File: config.mk
export PLATFORM = asap7
export DESIGN_NAME = approx1
export DESIGN_NICKNAME = d
export VERILOG_FILES = /design/src/rtl/approx1_pkg.sv /design/src/rtl/approx1_ppa.sv /design/src/rtl/approx1.sv
export SDC_FILE = /design/constraint.sdc
export NUM_CORES = 1
export LEC_CHECK = 0
export BUFFER_PORTS_ARGS = -buffer_cell BUFx4_ASAP7_75t_R
export CELL_PAD_IN_SITES_DETAIL_PLACEMENT = 1
export CELL_PAD_IN_SITES_GLOBAL_PLACEMENT = 1
export CORE_UTILIZATION = 41
export CORNER = BC
export CTS_CLUSTER_SIZE = 28
export DETAILED_ROUTE_END_ITERATION = 8
export GPL_ROUTABILITY_DRIVEN = 0
export GPL_TIMING_DRIVEN = 0
export HOLD_SLACK_MARGIN = 10.0
export PLACE_DENSITY_LB_ADDON = 0.25
export SLEW_MARGIN = 10
export SYNTH_ARGS = -nofsm -noshare
export SYNTH_HDL_FRONTEND = slang
export SYNTH_SLANG_ARGS = --single-unit
File: constraint.sdc
# times in ps, capacitances in fF
create_clock -name clk -period 509 [get_ports clk]
set_input_delay 50.9 -clock clk [delete_from_list [all_inputs] [get_ports clk]]
set_output_delay 50.9 -clock clk [all_outputs]
set_load 3 [all_outputs]
File: src/rtl/approx1_pkg.sv
`default_nettype none
// ============================================================================
// Module   : approx1_pkg
// Purpose  : Shared widths, operand/product types and the column-OR helper
//            for the approx1 approximate multiplier.
// Revision : 1.0 - initial release
// ============================================================================
package approx1_pkg;

    localparam int OP_W            = 8;
    localparam int RES_W           = 16;
    localparam int APPROX_COLS_DEF = 4;

    typedef logic [OP_W-1:0]  operand_t;
    typedef logic [RES_W-1:0] product_t;

    // OR of every partial product a[i]&b[j] that lands in column k.
    function automatic logic col_or(input operand_t a, input operand_t b, input int k);
        logic r;
        r = 1'b0;
        for (int i = 0; i < OP_W; i++) begin
            if ((k - i) >= 0 && (k - i) < OP_W) begin
                r = r | (a[3'(i)] & b[3'(k - i)]);
            end
        end
        return r;
    endfunction

endpackage
`default_nettype wire

File: src/rtl/approx1_ppa.sv
`default_nettype none
// ============================================================================
// Module   : approx1_ppa
// Purpose  : Combinational partial-product array: OR-compressed low columns,
//            exact carry-save summation of the remaining columns.
// Revision : 1.0 - initial release
// ============================================================================
module approx1_ppa
    import approx1_pkg::*;
#(
    parameter int APPROX_COLS = APPROX_COLS_DEF
) (
    input  operand_t a,
    input  operand_t b,
    output product_t c
);

    localparam product_t c_lo_mask = product_t'((32'd1 << APPROX_COLS) - 32'd1);

    product_t w_row [OP_W];
    product_t w_sum [OP_W-1];
    product_t w_cry [OP_W-1];
    product_t w_high;
    product_t w_low;

    // Each row holds one multiplier bit's partial products, low columns removed.
    generate
        for (genvar i = 0; i < OP_W; i++) begin : g_row
            assign w_row[i] = (product_t'(a & {OP_W{b[i]}}) << i) & ~c_lo_mask;
        end
    endgenerate

    assign w_sum[0] = w_row[0];
    assign w_cry[0] = w_row[1];

    // Linear 3:2 chain; the true total fits in 16 bits, so dropping the
    // carry out of bit 15 keeps the final sum exact.
    generate
        for (genvar k = 0; k < OP_W - 2; k++) begin : g_csa
            assign w_sum[k+1] = w_sum[k] ^ w_cry[k] ^ w_row[k+2];
            assign w_cry[k+1] = ((w_sum[k] & w_cry[k]) |
                                 (w_sum[k] & w_row[k+2]) |
                                 (w_cry[k] & w_row[k+2])) << 1;
        end
    endgenerate

    assign w_high = w_sum[OP_W-2] + w_cry[OP_W-2];

    generate
        for (genvar k = 0; k < RES_W; k++) begin : g_col
            if (k < APPROX_COLS) begin : g_or
                assign w_low[k] = col_or(a, b, k);
            end else begin : g_exact
                assign w_low[k] = 1'b0;
            end
        end
    endgenerate

    assign c = w_high | w_low;

endmodule
`default_nettype wire

File: src/rtl/approx1.sv
`default_nettype none
// ============================================================================
// Module   : approx1
// Purpose  : 8x8 unsigned approximate multiplier, registered output.
//            Define APPROX1_PIPE_EN to add an input register stage (latency 2).
// Revision : 1.0 - initial release
// ============================================================================
module approx1
    import approx1_pkg::*;
#(
    parameter int APPROX_COLS = APPROX_COLS_DEF
) (
    input  logic              clk,
    input  logic              rst,
    input  logic              in_valid,
    input  logic [OP_W-1:0]   a,
    input  logic [OP_W-1:0]   b,
    output logic              out_valid,
    output logic [RES_W-1:0]  c
);

    operand_t w_a;
    operand_t w_b;
    logic     w_valid;
    product_t w_prod;
    product_t r_c;
    logic     r_out_valid;

`ifdef APPROX1_PIPE_EN
    operand_t r_a;
    operand_t r_b;
    logic     r_in_valid;

    always_ff @(posedge clk) begin
        if (rst) begin
            r_a        <= '0;
            r_b        <= '0;
            r_in_valid <= 1'b0;
        end else begin
            r_a        <= a;
            r_b        <= b;
            r_in_valid <= in_valid;
        end
    end

    assign w_a     = r_a;
    assign w_b     = r_b;
    assign w_valid = r_in_valid;
`else
    assign w_a     = a;
    assign w_b     = b;
    assign w_valid = in_valid;
`endif

    approx1_ppa #(
        .APPROX_COLS (APPROX_COLS)
    ) u_ppa (
        .a (w_a),
        .b (w_b),
        .c (w_prod)
    );

    // c holds its last result across idle cycles.
    always_ff @(posedge clk) begin
        if (rst) begin
            r_c         <= '0;
            r_out_valid <= 1'b0;
        end else begin
            r_out_valid <= w_valid;
            if (w_valid) begin
                r_c <= w_prod;
            end
        end
    end

    assign c         = r_c;
    assign out_valid = r_out_valid;

endmodule
`default_nettype wire

File: asap7_excerpts/config.mk
# Some lines of asap7/config.mk
# A value set with ?= is a default, which the design's own settings replace.
export DONT_USE_CELLS          = *x1p*_ASAP7* *xp*_ASAP7*
export DONT_USE_CELLS          += SDF* ICG*
export MIN_ROUTING_LAYER       ?= M2
export MIN_CLK_ROUTING_LAYER   ?= M4
export MAX_ROUTING_LAYER       ?= M7
File: asap7_excerpts/tech.lef
# Some lines of asap7/lef/asap7_tech_1x_201209.lef
LAYER M2
  TYPE ROUTING ;
  DIRECTION HORIZONTAL ;
  WIDTH 0.018 ;
  PITCH 0.045 0.036 ;
END M2
LAYER M3
  TYPE ROUTING ;
  DIRECTION VERTICAL ;
  PITCH 0.036 ;
  WIDTH 0.018 ;
END M3
LAYER M4
  TYPE ROUTING ;
  DIRECTION HORIZONTAL ;
  PITCH 0.048 ;
  WIDTH 0.024 ;
END M4
LAYER M5
  TYPE ROUTING ;
  DIRECTION VERTICAL ;
  PITCH 0.048 ;
  WIDTH 0.024 ;
END M5
LAYER M6
  TYPE ROUTING ;
  DIRECTION HORIZONTAL ;
  PITCH 0.064 ;
  WIDTH 0.032 ;
END M6
LAYER M7
  TYPE ROUTING ;
  DIRECTION VERTICAL ;
  PITCH 0.064 ;
  WIDTH 0.032 ;
  TYPE ROUTING ;
  DIRECTION VERTICAL ;
END M7
# Some lines of asap7/lef/asap7sc7p5t_28_R_1x_220121a.lef
SITE asap7sc7p5t
  CLASS CORE ;
  SIZE 0.054 BY 0.270 ;
END asap7sc7p5t
File: asap7_excerpts/setRC.tcl
# Some lines of asap7/setRC.tcl
# kohm/um and fF/um, for estimates until the routed wires are extracted.
set_layer_rc -layer M2 -resistance 4.62311E-02 -capacitance 1.84542E-01
set_layer_rc -layer M3 -resistance 3.63251E-02 -capacitance 1.53955E-01
set_layer_rc -layer M4 -resistance 2.03083E-02 -capacitance 1.89434E-01
set_layer_rc -layer M5 -resistance 1.93005E-02 -capacitance 1.71593E-01
set_layer_rc -layer M6 -resistance 1.18619E-02 -capacitance 1.76146E-01
set_layer_rc -layer M7 -resistance 1.25311E-02 -capacitance 1.47030E-01
set_wire_rc -signal -resistance 3.23151E-02 -capacitance 1.73323E-01
set_wire_rc -clock -resistance 5.13971E-02 -capacitance 1.44549E-01
File: asap7_excerpts/cells.lib
/* Parts of the Liberty data used for synthesis and timing (excerpt, values as in the source). It
   holds, for a selection of cell families, the type with the most total area after synthesis (run
   1). Some cells of the worst setup path after synthesis (run 1) are included. Delay tables are
   given for some arcs of that path. Where several tables fit an arc's edges, the slowest sets its
   delay; tables that set no delay on this path are left out. Units and nominal conditions, the same
   in each file, are given once. Everything else is left out. */
/* asap7/lib/NLDM/asap7sc7p5t_INVBUF_RVT_FF_nldm_220122.lib.gz */
library (asap7sc7p5t_INVBUF_RVT_FF_nldm_211120) {
  delay_model : table_lookup;
  capacitive_load_unit (1,ff);
  leakage_power_unit : "1pW";
  time_unit : "1ps";
  voltage_unit : "1V";
  input_threshold_pct_fall : 50;
  input_threshold_pct_rise : 50;
  nom_temperature : 0;
  nom_voltage : 0.77;
  output_threshold_pct_fall : 50;
  output_threshold_pct_rise : 50;
  slew_lower_threshold_pct_fall : 10;
  slew_lower_threshold_pct_rise : 10;
  slew_upper_threshold_pct_fall : 90;
  slew_upper_threshold_pct_rise : 90;
  operating_conditions (PVT_0P77V_0C) {
    process : 1;
    temperature : 0;
    voltage : 0.77;
  }
  lu_table_template (delay_template_7x7_x1) {
    variable_1 : input_net_transition;
    variable_2 : total_output_net_capacitance;
  }
  cell (INVx1_ASAP7_75t_R) {
    area : 0.04374;
    leakage_power () {
      value : 32.6162;
    }
    pin (Y) {
      direction : output;
      function : "!A";
      timing () {
        related_pin : "A";
        timing_sense : negative_unate;
        timing_type : combinational;
        cell_fall (delay_template_7x7_x1) {
          index_1 ("5, 10, 20, 40, 80, 160, 320");
          index_2 ("0.72, 1.44, 2.88, 5.76, 11.52, 23.04, 46.08");
          values ( \
            "4.69356, 6.37879, 9.72935, 16.3992, 29.7051, 56.2699, 109.458", \
            "5.91043, 7.93671, 11.3697, 17.9746, 31.2557, 57.8164, 110.967", \
            "7.4414, 10.1602, 14.3589, 21.2492, 34.4354, 61.0358, 114.182", \
            "9.35102, 13.0167, 18.6943, 27.2499, 40.9069, 67.4718, 120.526", \
            "11.6061, 16.525, 24.021, 35.6269, 53.035, 80.1167, 133.667", \
            "14.0438, 20.6049, 30.6629, 45.8437, 69.4384, 104.651, 159.314", \
            "15.9662, 24.7547, 38.2493, 58.9832, 90.5531, 137.12, 207.424" \
          );
        }
      }
    }
    pin (A) {
      direction : input;
      capacitance : 0.683716;
    }
  }
}
/* asap7/lib/NLDM/asap7sc7p5t_SIMPLE_RVT_FF_nldm_211120.lib.gz */
library (asap7sc7p5t_SIMPLE_RVT_FF_nldm_250407) {
  lu_table_template (delay_template_7x7) {
    variable_1 : input_net_transition;
    variable_2 : total_output_net_capacitance;
  }
  cell (AND2x2_ASAP7_75t_R) {
    area : 0.08748;
    cell_leakage_power : 91.3895;
    leakage_power () {
      value : 91.3895;
    }
    pin (Y) {
      direction : output;
      function : "(A * B)";
    }
    pin (A) {
      direction : input;
      capacitance : 0.565527;
    }
    pin (B) {
      direction : input;
      capacitance : 0.577011;
    }
  }
  cell (FAx1_ASAP7_75t_R) {
    area : 0.20412;
    cell_leakage_power : 145.43;
    leakage_power () {
      value : 145.43;
    }
    pin (CON) {
      direction : output;
      function : "(!A * !B) + (!A * !CI) + (!B * !CI)";
      timing () {
        related_pin : "A";
        timing_sense : negative_unate;
        timing_type : combinational;
        when : "(B * !CI)";
        cell_rise (delay_template_7x7) {
          index_1 ("5, 10, 20, 40, 80, 160, 320");
          index_2 ("0.72, 1.44, 2.88, 5.76, 11.52, 23.04, 46.08");
          values ( \
            "14.0461, 17.826, 25.3027, 40.1653, 69.8588, 129.158, 247.807", \
            "15.4004, 19.193, 26.6919, 41.5799, 71.2777, 130.575, 249.227", \
            "17.8778, 21.6702, 29.188, 44.1122, 73.8166, 133.172, 251.794", \
            "21.6388, 25.9933, 33.9715, 48.9465, 78.7115, 138.073, 256.703", \
            "27.0701, 32.2789, 41.6533, 58.1938, 88.3049, 147.743, 266.43", \
            "34.8214, 41.4563, 52.8938, 72.6557, 106.498, 167.01, 285.841", \
            "46.884, 55.0603, 69.4359, 94.0629, 134.407, 203.157, 324.664" \
          );
        }
      }
    }
    pin (SN) {
      direction : output;
      function : "(A * B * !CI) + (A * !B * CI) + (!A * B * CI) + (!A * !B * !CI)";
    }
    pin (A) {
      direction : input;
      capacitance : 2.04328;
    }
    pin (B) {
      direction : input;
      capacitance : 2.24198;
    }
    pin (CI) {
      direction : input;
      capacitance : 1.65129;
    }
  }
  cell (NAND2x1_ASAP7_75t_R) {
    area : 0.08748;
    cell_leakage_power : 73.0228;
    leakage_power () {
      value : 73.0228;
    }
    pin (Y) {
      direction : output;
      function : "(!A) + (!B)";
    }
    pin (A) {
      direction : input;
      capacitance : 1.07898;
    }
    pin (B) {
      direction : input;
      capacitance : 1.08055;
    }
  }
  cell (NOR2x1_ASAP7_75t_R) {
    area : 0.08748;
    pin (Y) {
      direction : output;
      function : "(!A * !B)";
      timing () {
        related_pin : "A";
        timing_sense : negative_unate;
        timing_type : combinational;
        cell_rise (delay_template_7x7) {
          index_1 ("5, 10, 20, 40, 80, 160, 320");
          index_2 ("0.72, 1.44, 2.88, 5.76, 11.52, 23.04, 46.08");
          values ( \
            "6.86443, 8.7756, 12.5136, 19.903, 34.6269, 64.0376, 122.84", \
            "8.09743, 10.0696, 13.8263, 21.2394, 35.9857, 65.4102, 124.214", \
            "9.68593, 12.0373, 16.2116, 23.694, 38.4751, 67.9067, 126.715", \
            "11.8207, 14.7139, 19.708, 28.227, 43.2802, 72.8003, 131.671", \
            "14.3046, 18.1744, 24.5239, 34.8944, 52.2046, 82.3969, 141.324", \
            "17.0951, 22.3245, 30.7872, 44.084, 65.2124, 100.05, 160.623", \
            "20.6172, 27.5904, 38.7637, 56.2782, 83.3718, 126.063, 195.986" \
          );
        }
      }
    }
    pin (A) {
      direction : input;
      capacitance : 1.08944;
    }
    pin (B) {
      direction : input;
      capacitance : 1.10419;
    }
  }
}
/* asap7/lib/NLDM/asap7sc7p5t_SEQ_RVT_FF_nldm_220123.lib */
library (asap7sc7p5t_SEQ_RVT_FF_nldm_220123) {
  cell (DFFHQNx1_ASAP7_75t_R) {
    area : 0.2916;
    leakage_power () {
      value : 150.698;
    }
    pin (QN) {
      direction : output;
      function : "IQN";
    }
    pin (CLK) {
      direction : input;
      capacitance : 0.52201;
    }
    pin (D) {
      direction : input;
      capacitance : 0.62135;
    }
    ff (IQN,IQNN) {
      clocked_on : "CLK";
      next_state : "!D";
    }
  }
}
# [Cells and area after synthesis (run 1), for the excerpt's cell types]
[synth_cells_by_type] lib_cell="FAx1" n=33 area_um2=6.736
[synth_cells_by_type] lib_cell="DFFHQNx1" n=17 area_um2=4.957
[synth_cells_by_type] lib_cell="INVx1" n=65 area_um2=2.843
[synth_cells_by_type] lib_cell="NAND2x1" n=28 area_um2=2.449
[synth_cells_by_type] lib_cell="AND2x2" n=27 area_um2=2.362
[synth_cells_by_type] lib_cell="NOR2x1" n=7 area_um2=0.612
[synth_cells_by_type] lib_cell="types not in the excerpt (30)" n=110 area_um2=12.860
[synth_cells_by_type] lib_cell="all cells" n=287 area_um2=32.820

# [Cell delays on the worst setup path before layout (run 1)]
# OpenSTA, ideal clock, no wires.
[synth_launch] path_type="input to register" input_arrival_ps=50.9
[synth_arcs] lib_cell="BUFx2" arc="A to Y" edges="rise to rise" input_slew_ps=0.0 fanout=10 output_load_fF=8.05 cell_delay_ps=20.8 t_out_ps=71.7
[synth_arcs] lib_cell="AND2x2" arc="B to Y" edges="rise to rise" input_slew_ps=26.7 fanout=1 output_load_fF=2.24 cell_delay_ps=21.2 t_out_ps=92.9
[synth_arcs] lib_cell="FAx1" arc="B to SN" edges="rise to fall" input_slew_ps=11.2 fanout=1 output_load_fF=2.04 cell_delay_ps=44.4 t_out_ps=137.4
[synth_arcs] lib_cell="FAx1" arc="A to SN" edges="fall to fall" input_slew_ps=36.0 fanout=1 output_load_fF=2.04 cell_delay_ps=50.8 t_out_ps=188.1
[synth_arcs] lib_cell="FAx1" arc="A to SN" edges="fall to fall" input_slew_ps=41.2 fanout=1 output_load_fF=1.65 cell_delay_ps=46.9 t_out_ps=235.0
[synth_arcs] lib_cell="FAx1" arc="CI to CON" edges="fall to rise" input_slew_ps=37.1 fanout=1 output_load_fF=2.24 cell_delay_ps=31.4 t_out_ps=266.4
[synth_arcs] lib_cell="FAx1" arc="CON to SN" edges="rise to fall" input_slew_ps=45.4 fanout=1 output_load_fF=2.04 cell_delay_ps=21.3 t_out_ps=287.6
[synth_arcs] lib_cell="FAx1" arc="A to CON" edges="fall to rise" input_slew_ps=41.2 fanout=1 output_load_fF=0.68 cell_delay_ps=21.6 t_out_ps=309.2
[synth_arcs] lib_cell="INVx1" arc="A to Y" edges="rise to fall" input_slew_ps=29.3 fanout=1 output_load_fF=1.65 cell_delay_ps=12.2 t_out_ps=321.4
[synth_arcs] lib_cell="FAx1" arc="CI to CON" edges="fall to rise" input_slew_ps=14.9 fanout=2 output_load_fF=1.92 cell_delay_ps=22.9 t_out_ps=344.3
[synth_arcs] lib_cell="FAx1" arc="CON to SN" edges="rise to fall" input_slew_ps=37.9 fanout=2 output_load_fF=1.49 cell_delay_ps=17.6 t_out_ps=361.9
[synth_arcs] lib_cell="OR2x2" arc="B to Y" edges="fall to fall" input_slew_ps=30.0 fanout=2 output_load_fF=1.76 cell_delay_ps=23.6 t_out_ps=385.5
[synth_arcs] lib_cell="INVx1" arc="A to Y" edges="fall to rise" input_slew_ps=9.4 fanout=1 output_load_fF=2.04 cell_delay_ps=10.2 t_out_ps=395.7
[synth_arcs] lib_cell="FAx1" arc="A to CON" edges="rise to fall" input_slew_ps=14.5 fanout=2 output_load_fF=2.15 cell_delay_ps=19.2 t_out_ps=414.9
[synth_arcs] lib_cell="MAJx2" arc="C to Y" edges="fall to fall" input_slew_ps=31.0 fanout=2 output_load_fF=1.73 cell_delay_ps=26.0 t_out_ps=440.9
[synth_arcs] lib_cell="OA21x2" arc="A2 to Y" edges="fall to fall" input_slew_ps=11.0 fanout=1 output_load_fF=1.08 cell_delay_ps=18.0 t_out_ps=458.9
[synth_arcs] lib_cell="MAJx2" arc="C to Y" edges="fall to fall" input_slew_ps=7.2 fanout=1 output_load_fF=1.08 cell_delay_ps=19.4 t_out_ps=478.3
[synth_arcs] lib_cell="MAJx2" arc="C to Y" edges="fall to fall" input_slew_ps=9.1 fanout=2 output_load_fF=1.66 cell_delay_ps=21.0 t_out_ps=499.3
[synth_arcs] lib_cell="NOR2x1" arc="A to Y" edges="fall to rise" input_slew_ps=10.2 fanout=1 output_load_fF=0.53 cell_delay_ps=7.6 t_out_ps=506.9
[synth_arcs] lib_cell="AO221x1" arc="C to Y" edges="rise to rise" input_slew_ps=8.1 fanout=1 output_load_fF=0.62 cell_delay_ps=14.2 t_out_ps=521.1
[synth_capture] arrival_time_ps=521.1 t_required_ps=493.6 path_slack_ps=-27.4

==> results of run 1 <==
==> layout make-up <==
class / instances / area (sq um) / share of cell area (%)
Multi-Input combinational cell: 186 / 23.5 / 58.8
Sequential cell: 17 / 4.96 / 12.4
Timing Repair Buffer: 40 / 4.49 / 11.2
Inverter: 65 / 2.86 / 7.14
Tap cell: 64 / 1.87 / 4.66
Buffer: 17 / 1.85 / 4.63
Clock buffer: 4 / 0.452 / 1.13
==> metal layers <==
metal	wire (um)	global-route usage (%)	vias up
M3	321	14.3	112
M5	20	1.79	0
M1	-	-	910
M6	0	0	0
M2	224	14.0	1305
M4	46	1.16	21
M7	0	0	-
==> cells in the mapped netlist <==
| cell | count | area share (%) |
|---|---|---|
| AND2x2 | 27 | 7.2 |
| INVx1 | 65 | 8.7 |
| XOR2x2 | 3 | 1.5 |
| OA222x2 | 1 | 0.53 |
| AND3x1 | 5 | 1.3 |
| AND3x2 | 1 | 0.31 |
| BUFx3 | 1 | 0.27 |
| OAI21x1 | 3 | 1.1 |
| OR2x2 | 4 | 1.1 |
| AOI21x1 | 1 | 0.36 |
| FAx1 | 33 | 21 |
| AND4x1 | 2 | 0.62 |
| AO22x1 | 3 | 1.2 |
| AO32x1 | 1 | 0.36 |
| OA31x2 | 1 | 0.67 |
| NAND2x2 | 4 | 1.8 |
| BUFx2 | 14 | 3.1 |
| DFFHQNx1 | 17 | 15 |
| OA22x2 | 1 | 0.44 |
| MAJx2 | 7 | 2.8 |
| AO221x1 | 4 | 1.8 |
| NOR2x1 | 7 | 1.9 |
| NAND2x1 | 28 | 7.5 |
| AND5x1 | 2 | 0.71 |
| BUFx6f | 3 | 1.3 |
| AO222x2 | 1 | 0.53 |
| OR4x1 | 1 | 0.31 |
| OR3x1 | 4 | 1.1 |
| AO21x1 | 6 | 1.6 |
| XNOR2x1 | 1 | 0.53 |
| BUFx4f | 1 | 0.36 |
| OAI22x1 | 1 | 0.44 |
| OA21x2 | 7 | 2.2 |
| AOI22x1 | 2 | 0.89 |
| OA211x2 | 16 | 5.7 |
| XNOR2x2 | 9 | 4.4 |
==> how the worst max path moves through the flow <==
| stage | start | end | slack, ps | depth (start not counted) |
|---|---|---|---|---|
| after floorplan | b[2] | c[14] | -21 | 18 |
| after global placement | b[2] | c[14] | -74 | 19 |
| after detailed placement | b[2] | c[14] | -80 | 19 |
| after CTS | b[1] | c[14] | 1 | 18 |
| after global routing | b[1] | c[14] | -11 | 18 |
| final | b[2] | c[14] | 14 | 23 |
==> flip-flops by register name (all words and copies together) (netlist names) <==
signal / flops
c: 16
out_valid: 1
==> power by group <==
group	leakage (nW)	total, mW	switching, mW	internal [mW]
registers	2.73	0.0748	0.00557	0.0693
clock network	0.359	0.0375	0.0163	0.0212
logic	24.4	0.344	0.157	0.187
==> per-stage QoR <==
| stage | instances | hold WS [ps] | utilization [%] | area, sq um | TNS (ps) |
|---|---|---|---|---|---|
| global route | 393 | 37.3 | 52.0 | 40.0 | -10.8 |
| floorplan | 287 | 44.0 | - | 33.6 | -21.0 |
| global placement | 379 | 45.9 | 49.8 | 38.4 | -259 |
| finish | 393 | 37.0 | 52.0 | 40.0 | 0 |
| detailed placement | 379 | 45.3 | 49.8 | 38.4 | -295 |
| CTS | 391 | 36.2 | 51.6 | 39.7 | 0 |
==> cells by family after synthesis <==
logic type | Yosys count | synth area share (%)
AOI/OAI and AO/OA | 48 | 17.7
xor gates and xnor gates | 13 | 6.40
adders and majority gates | 40 | 23.3
buffers and inverters | 84 | 13.7
DFF | 17 | 15.1
and+or+nand+nor | 85 | 23.7
==> worst min-delay path, delay by kind of cell <==
family                 cells  cell delay [ps]
AOI/OAI and AO/OA          2               17
buffers and inverters      1               16
==> repair_timing <==
| item | in CTS | in global routing |
|---|---|---|
| endpoints found under the setup margin | 4 | 3 |
| resized for setup | 12 | 2 |
| setup buffers | 10 | 2 |
| pin swaps | 14 | 6 |
| gates cloned | 0 | 0 |
==> metrics, run 1 <==
status finished clean; Final Power around 0.46 mW; Final Max Tran Viols 0; Hold Crit Class primary input to register; post-synth cell types 36; RSZ-0062 raised after global routing yes; slowest cell on the critical path FAx1; Worst Path Required between 500 and 600 ps; Critical Path End Type register; wire per inst between 1.5 and 2 um; setup slack, reg-to-reg 422 ps; Final Skew 0 ps; Nets 382; Top cell by count, worst path FAx1; crit path max fanout 14; buffer and inverter count on the worst path 8; Ys Warns 1; setup slack at placement -80.1 ps; die area between 100 and 150 sq um; Tmin final ~490 ps; DR vias 2348; Clock Pin Slew Worst Setup and Hold Paths about 22 ps; capture point of the worst reg-to-reg path c[15]; Seq cells post-synth 17; Least-Margin Pin Slew between 100 and 150 ps; Root Driver BUFx2; worst vdd ir about 0.0031 V; DR vias/cell 5.97; largest net degree at the start of global routing 15; P_leak around 28 nW; core area around 77 sq um; sequential area share after synthesis 15.1%; final setup violation count 0; Die Ht 10.9 um; Final HPWL DP between 500 and 600 um; Worst path max stage delay ~48 ps; CTS buffer count 3; Hold Path End c[13]; Pwr per Cell Area 11400 nW/um^2; final WL between 600 and 700 um; Final period util just under 100%; vias in the first global route ~2400; max frequency 2020 MHz; commonest non-fill, non-tap cell in the layout INVx1; CTS Buffer Depth 2; Hold Path Stages 3; Tot GR Track Use under 10%; Post-Syn Instances approximately 290; DRC viols 0; antenna cells 0; hold buffer count at CTS 0; total grt overflow 0; TritonCTS Sinks 17; Max-slew headroom 68.2%; Crit path max-delay family adder cells; Net Count, Synth 339; Max Cap Viol 0; Worst Hold Launch rst; final setup margin roughly 14 ps; Critical Path, Cell by Cell BUFx12f -> BUFx3 -> BUFx6f -> INVx1 -> OA211x2 -> NOR2x1 -> FAx1 -> INVx1 -> FAx1 -> FAx1 -> INVx1 -> FAx1 -> INVx1 -> FAx1 -> OR2x2 -> INVx2 -> FAx1 -> MAJx2 -> OA21x2 -> MAJx2 -> MAJx2 -> NOR2x1 -> AO221x1; crit start category primary input; drt initial violations between 90 and 100; TritonRoute pass-1 iters 4; num rows 32; initial core utilization a little over two fifths; Worst-Skew Late Latency between 30 and 40 ps; I/O pin total 36; layout cell share with drive strength beyond 1 43.8%; R2R cell count 3; fillers between 500 and 600; most frequent cells in the layout INVx1, FAx1, NAND2x1, AND2x2, BUFx4; ANT nets after route 0; Critical Path AT 520 ps; r2r startpoint c[15]; Hold Fails Final Rpt 0; H-tree levels 1; TritonCTS clock tree done; die extent in x 10.9 um; synthesized area per cell between 0.1 and 0.15 sq um; global-route wire length before repair approximately 1100 um; area growth from synthesis to layout 21.9%; IO buf count 28; mapped cell area roughly 33 sq um; worst setup path class primary input to register
Note: power is estimated with default switching activity, not from simulation.
==> run 2: changes to the inputs <==
- PLACE_DENSITY_LB_ADDON: 0.25 -> 0.1
==> run 2 against run 1 <==
Against the previous run: cell count grew 2.3%; die area unchanged; routed wire length up 1.6%; setup slack lost 1.5 ps; largest power group unchanged; sequential share of layout area is 0.23 points lower; sequential power about the same; core utilization rose by 0.97 points; global-route usage hardly changed; clock power decreased by 30%.
==> metrics, run 2 (synthesized netlist as in run 1, its figures left out) <==
RSZ-0062 raised after global routing yes; DRC viols 0 (unchanged); Max Cap Viol 0 (unchanged); Final Max Tran Viols 0 (unchanged); Critical Path End Type register; Least-Margin Pin Slew 106 ps (+4.02 ps); worst setup path class primary input to register; Final period util 97.5% (+0.30 points); area growth from synthesis to layout 24.2%; final core utilization 52.9% (+0.97 points); Nets 391 (+2.4%); TritonRoute pass-1 iters 3 (-1); total grt overflow 0 (unchanged); P_leak 28.2 nW (+2.4%); final setup violation count 0 (unchanged); DR vias/cell 6.01 (+0.63%); CTS buffer count 3 (unchanged); wire per inst 1.55 um (-0.64%); die area 120 sq um (unchanged); Tot GR Track Use 6.53% (+0.0070 points); number of flip-flops in the largest register 16 (unchanged); H-tree levels 1 (unchanged); Crit path max-delay family adder cells; TritonCTS Sinks 17 (unchanged); hold buffer count at CTS 0 (unchanged); drt initial violations 77 (-21%); crit path max fanout 3 (-11); layout cell share with drive strength beyond 1 45.3% (+1.5 points); initial core utilization 42.6% (unchanged); Top cell by count, worst path FAx1; Die Ht 10.9 um (unchanged); Hold WS 37.2 ps (+0.148 ps); buffer and inverter count on the worst path 3 (-5); Worst path max stage delay 55 ps (+7 ps); Worst Path Required 534 ps (about the same); core area 77.0 sq um (unchanged); TritonCTS clock tree done; max frequency 2010 MHz (-0.31%); Pwr per Cell Area 11300 nW/um^2 (-1.3%); Max-slew headroom 66.9% (-1.3 points); fillers 576 (-0.17%); Clock Pin Slew Worst Setup and Hold Paths 22 ps (about the same); Critical Path AT 521 ps (about the same); Final HPWL DP 517 um (-1.7%); Root Driver BUFx2; num rows 32 (unchanged); final setup margin 12.7 ps (-1.53 ps); vias in the first global route 2425 (+0.50%); Hold Fails Final Rpt 0 (unchanged); commonest non-fill, non-tap cell in the layout INVx1; Tmin final 496 ps (+1.53 ps); CTS Buffer Depth 2 (unchanged); setup TNS 0 ps (unchanged); most frequent cells in the layout INVx1, FAx1, NAND2x1, AND2x2, BUFx4; slowest cell on the critical path FAx1; Worst-Skew Late Latency 32 ps (about the same); largest net degree at the start of global routing 15 (unchanged); DR vias 2417 (+2.9%); placed insts 379 (unchanged); antenna cells 0 (unchanged); global-route wire length before repair 1060 um (about the same); Finished Layout Cells 402 (+2.3%); Hold Crit Class primary input to register; setup slack at placement -80.6 ps (-0.439 ps); I/O pin total 36 (unchanged); Final Skew 0 ps (unchanged); worst vdd ir 0.00268 V (-14%); Critical Path, Cell by Cell BUFx12f -> AND2x4 -> FAx1 -> FAx1 -> FAx1 -> FAx1 -> FAx1 -> INVx1 -> FAx1 -> OR2x2 -> INVx2 -> FAx1 -> MAJx2 -> OA21x2 -> MAJx2 -> MAJx2 -> NOR2x1 -> AO221x1; final WL 623 um (+1.6%); status finished clean; crit start category primary input; ANT nets after route 0 (unchanged); die extent in x 10.9 um (unchanged); IO buf count 28 (unchanged)
==> run 2: cell types whose count changed in the layout (fill, tap and decap cells not counted), sizes merged <==
cell  previous run  this run
BUF             61        70
==> run 2: repair_timing <==
action                                  4_1_cts  5_1_grt
pin swaps                                    14       11
endpoints found under the setup margin        3        3
gates resized for setup                      14        1
setup buffers                                11       10
==> run 2: metal layers <==
metal / vias to the layer above / GRT usage, % / part of all wire (%) / wire length, um
M1: 928 / - / - / -
M2: 1380 / 14.3 / 39 / 240
M3: 89 / 14.2 / 52 / 323
M4: 20 / 1.10 / 5.9 / 37
M5: 0 / 1.86 / 3.5 / 22
M6: 0 / 0 / 0 / 0
M7: - / 0 / 0 / 0
==> run 2: layout make-up <==
type / instances / area, sq um / area share [%]
Sequential cell: 17 / 4.96 / 12.2
Timing Repair Buffer: 49 / 5.39 / 13.2
Multi-Input combinational cell: 186 / 23.5 / 57.7
Inverter: 65 / 2.86 / 7.01
Tap cell: 64 / 1.87 / 4.58
Buffer: 17 / 1.85 / 4.54
Clock buffer: 4 / 0.292 / 0.716
==> run 2: worst paths after layout <==
check	start	end	slack, ps	cells past startpoint
worst max-delay path	b[1]	c[14]	13	18
worst min-delay path	rst	c[13]	37	3
worst max register to register	c[15]	c[15]	420	3
worst min register to register	c[13]	c[13]	46	2
==> run 2: worst min-delay path, delay by kind of cell <==
family | cells | cell delay [ps]
compound gates | 2 | 17
buf+inv | 1 | 16
==> run 2: report_power, final <==
part           switching, mW  leakage [nW]  internal, mW
Clock                 0.0157         0.174        0.0105
Sequential           0.00553          2.73        0.0693
Combinational          0.161          25.2         0.197
==> run 2: per-stage QoR <==
stage / area [sq um] / power [mW]
after detailed placement: 38.4 / 0.400
after global routing: 40.8 / 0.478
after global placement: 38.4 / 0.397
final: 40.8 / 0.459
after floorplan: 33.6 / 0.356
after CTS: 39.8 / 0.441
==> run 3: changes to the inputs <==
- CORE_MARGIN: not set -> 3
==> run 3 against run 2 <==
Against the previous run: clock-buffer cell count unchanged; largest cell class unchanged; cell count is 1.0% lower; power decreased by 0.42%.
==> metrics, run 3 (synthesized netlist as in run 1, its figures left out) <==
status finished clean; Final HPWL DP 584 um (+13%); wire per inst 1.72 um (+11%); M3 routed WL 322 um (-0.31%); CP startpoint b[1]; max frequency 1990 MHz (-0.98%); Detail Route M4 WL 32 um (-14%); H-tree levels 1 (unchanged); Max Cap Viol 0 (unchanged); Nets 387 (-1.0%); r2r startpoint c[15]; Die Ht 14.9 um (+37%); I/O pin total 36 (unchanged); Worst Hold Launch rst; RSZ-0062 raised after global routing yes; Clock Pin Slew Worst Setup and Hold Paths 22 ps (about the same); total grt overflow 0 (unchanged); Final period util 98.5% (+0.97 points); Tmin final 501 ps (+4.93 ps); Final Skew 0 ps (unchanged); core area 77.0 sq um (unchanged); crit start category primary input; die area 223 sq um (+86%); Max-slew headroom 68.1% (+1.1 points); setup TNS 0 ps (unchanged); Final Power 0.457 mW (-0.42%); ANT nets after route 0 (unchanged); Final Max Tran Viols 0 (unchanged); Least-Margin Pin Slew 102 ps (-3.64 ps); Hold Crit Class primary input to register; capture point of the worst reg-to-reg path c[15]; Pwr per Cell Area 11300 nW/um^2 (+0.73%); vias in the first global route 2359 (-2.7%); Hold Path Stages 3 (unchanged); final WL 683 um (+9.6%); worst setup path class primary input to register; initial core utilization 42.6% (unchanged); placed insts 379 (unchanged); Hold Path End c[13]; final setup violation count 0 (unchanged); commonest non-fill, non-tap cell in the layout INVx1; P_leak 27.7 nW (-1.6%); fillers 560 (-2.8%); global-route wire length before repair 1130 um (+5.8%); worst vdd ir 0.00257 V (-4.4%); area growth from synthesis to layout 22.7%; Worst-Skew Late Latency 32 ps (about the same); drt initial violations 93 (+21%); Critical Path AT 526 ps (+5 ps); DRC viols 0 (unchanged); wl on M2 281 um (+17%); most frequent cells in the layout INVx1, FAx1, NAND2x1, AND2x2, BUFx4; R2R cell count 3 (unchanged); crit path max fanout 10 (+7); layout cell share with drive strength beyond 1 44.6% (-0.66 points); Tot GR Track Use 3.73% (-2.8 points); TritonCTS Sinks 17 (unchanged); number of flip-flops in the largest register 16 (unchanged); TritonCTS clock tree done; CTS buffer count 3 (unchanged); Hold WS 36.7 ps (-0.534 ps); Worst Path Required 534 ps (about the same); Hold Fails Final Rpt 0 (unchanged); largest net degree at the start of global routing 15 (unchanged); antenna cells 0 (unchanged); IO buf count 28 (unchanged); CTS Buffer Depth 2 (unchanged); DR vias/cell 5.81 (-3.4%); setup slack, reg-to-reg 421 ps (about the same); die extent in x 14.9 um (+37%); Root Driver BUFx2; num rows 32 (unchanged); Finished Layout Cells 398 (-1.0%); hold buffer count at CTS 0 (unchanged); DR vias 2311 (-4.4%); Critical Path End Type register; TritonRoute pass-1 iters 3 (unchanged)
==> run 3: worst max-delay path by stage <==
stage,to,slack (ps),cells after the start
6_report,c[14],8,21
5_1_grt,c[14],-14,18
4_1_cts,c[14],-0.5,18
3_5_place_dp,c[14],-79,19
3_3_place_gp,c[14],-76,19
2_1_floorplan,c[14],-21,18
==> run 3: repair_timing <==
item,CTS,global route
gates cloned,0,0
setup buffers,10,7
pin swaps,14,11
setup endpoints to repair,3,3
gates resized for setup,13,1
==> run 3: critical path: stages <==
cell and delay (ps):
BUFx12f 10, BUFx3 12, BUFx3 19, NAND2x1 13
FAx1 15, INVx1 13, FAx1 44, FAx1 54
FAx1 57, FAx1 27, INVx1 14, FAx1 40
OR2x2 24, INVx2 7, FAx1 16, MAJx2 25
OA21x2 18, MAJx2 20, MAJx2 22, NOR2x1 8
AO221x1 15
==> run 3: stage by stage <==
stage                     cell area (sq um)  utilization (%)  setup slack, ps
after global routing                   40.3             52.3            -14.4
final                                  40.3             52.3             7.74
after global placement                 38.4             49.8            -76.1
after detailed placement               38.4             49.8            -79.4
after floorplan                        33.6                -            -21.0
after CTS                              39.6             51.5           -0.533
==> run 3: layout make-up <==
| cell class | count | area [sq um] | area share [%] |
|---|---|---|---|
| Multi-Input combinational cell | 186 | 23.5 | 58.4 |
| Timing Repair Buffer | 45 | 4.93 | 12.2 |
| Sequential cell | 17 | 4.96 | 12.3 |
| Inverter | 65 | 2.86 | 7.09 |
| Clock buffer | 4 | 0.292 | 0.724 |
| Buffer | 17 | 1.85 | 4.60 |
| Tap cell | 64 | 1.87 | 4.63 |
==> run 3: power breakdown <==
| part | internal (mW) | switching [mW] | leakage (nW) | total [mW] |
|---|---|---|---|---|
| registers | 0.0693 | 0.00547 | 2.73 | 0.0748 |
| logic | 0.195 | 0.161 | 24.8 | 0.356 |
| clock network | 0.0105 | 0.0155 | 0.174 | 0.0260 |
==> run 3: per-layer routing <==
metal	part of all wire, %	up-vias	global-route usage (%)
M7	0	-	0
M6	0	0	0
M5	6.7	0	1.84
M4	4.7	22	0.713
M3	47	85	7.23
M2	41	1285	8.32
M1	-	919	-
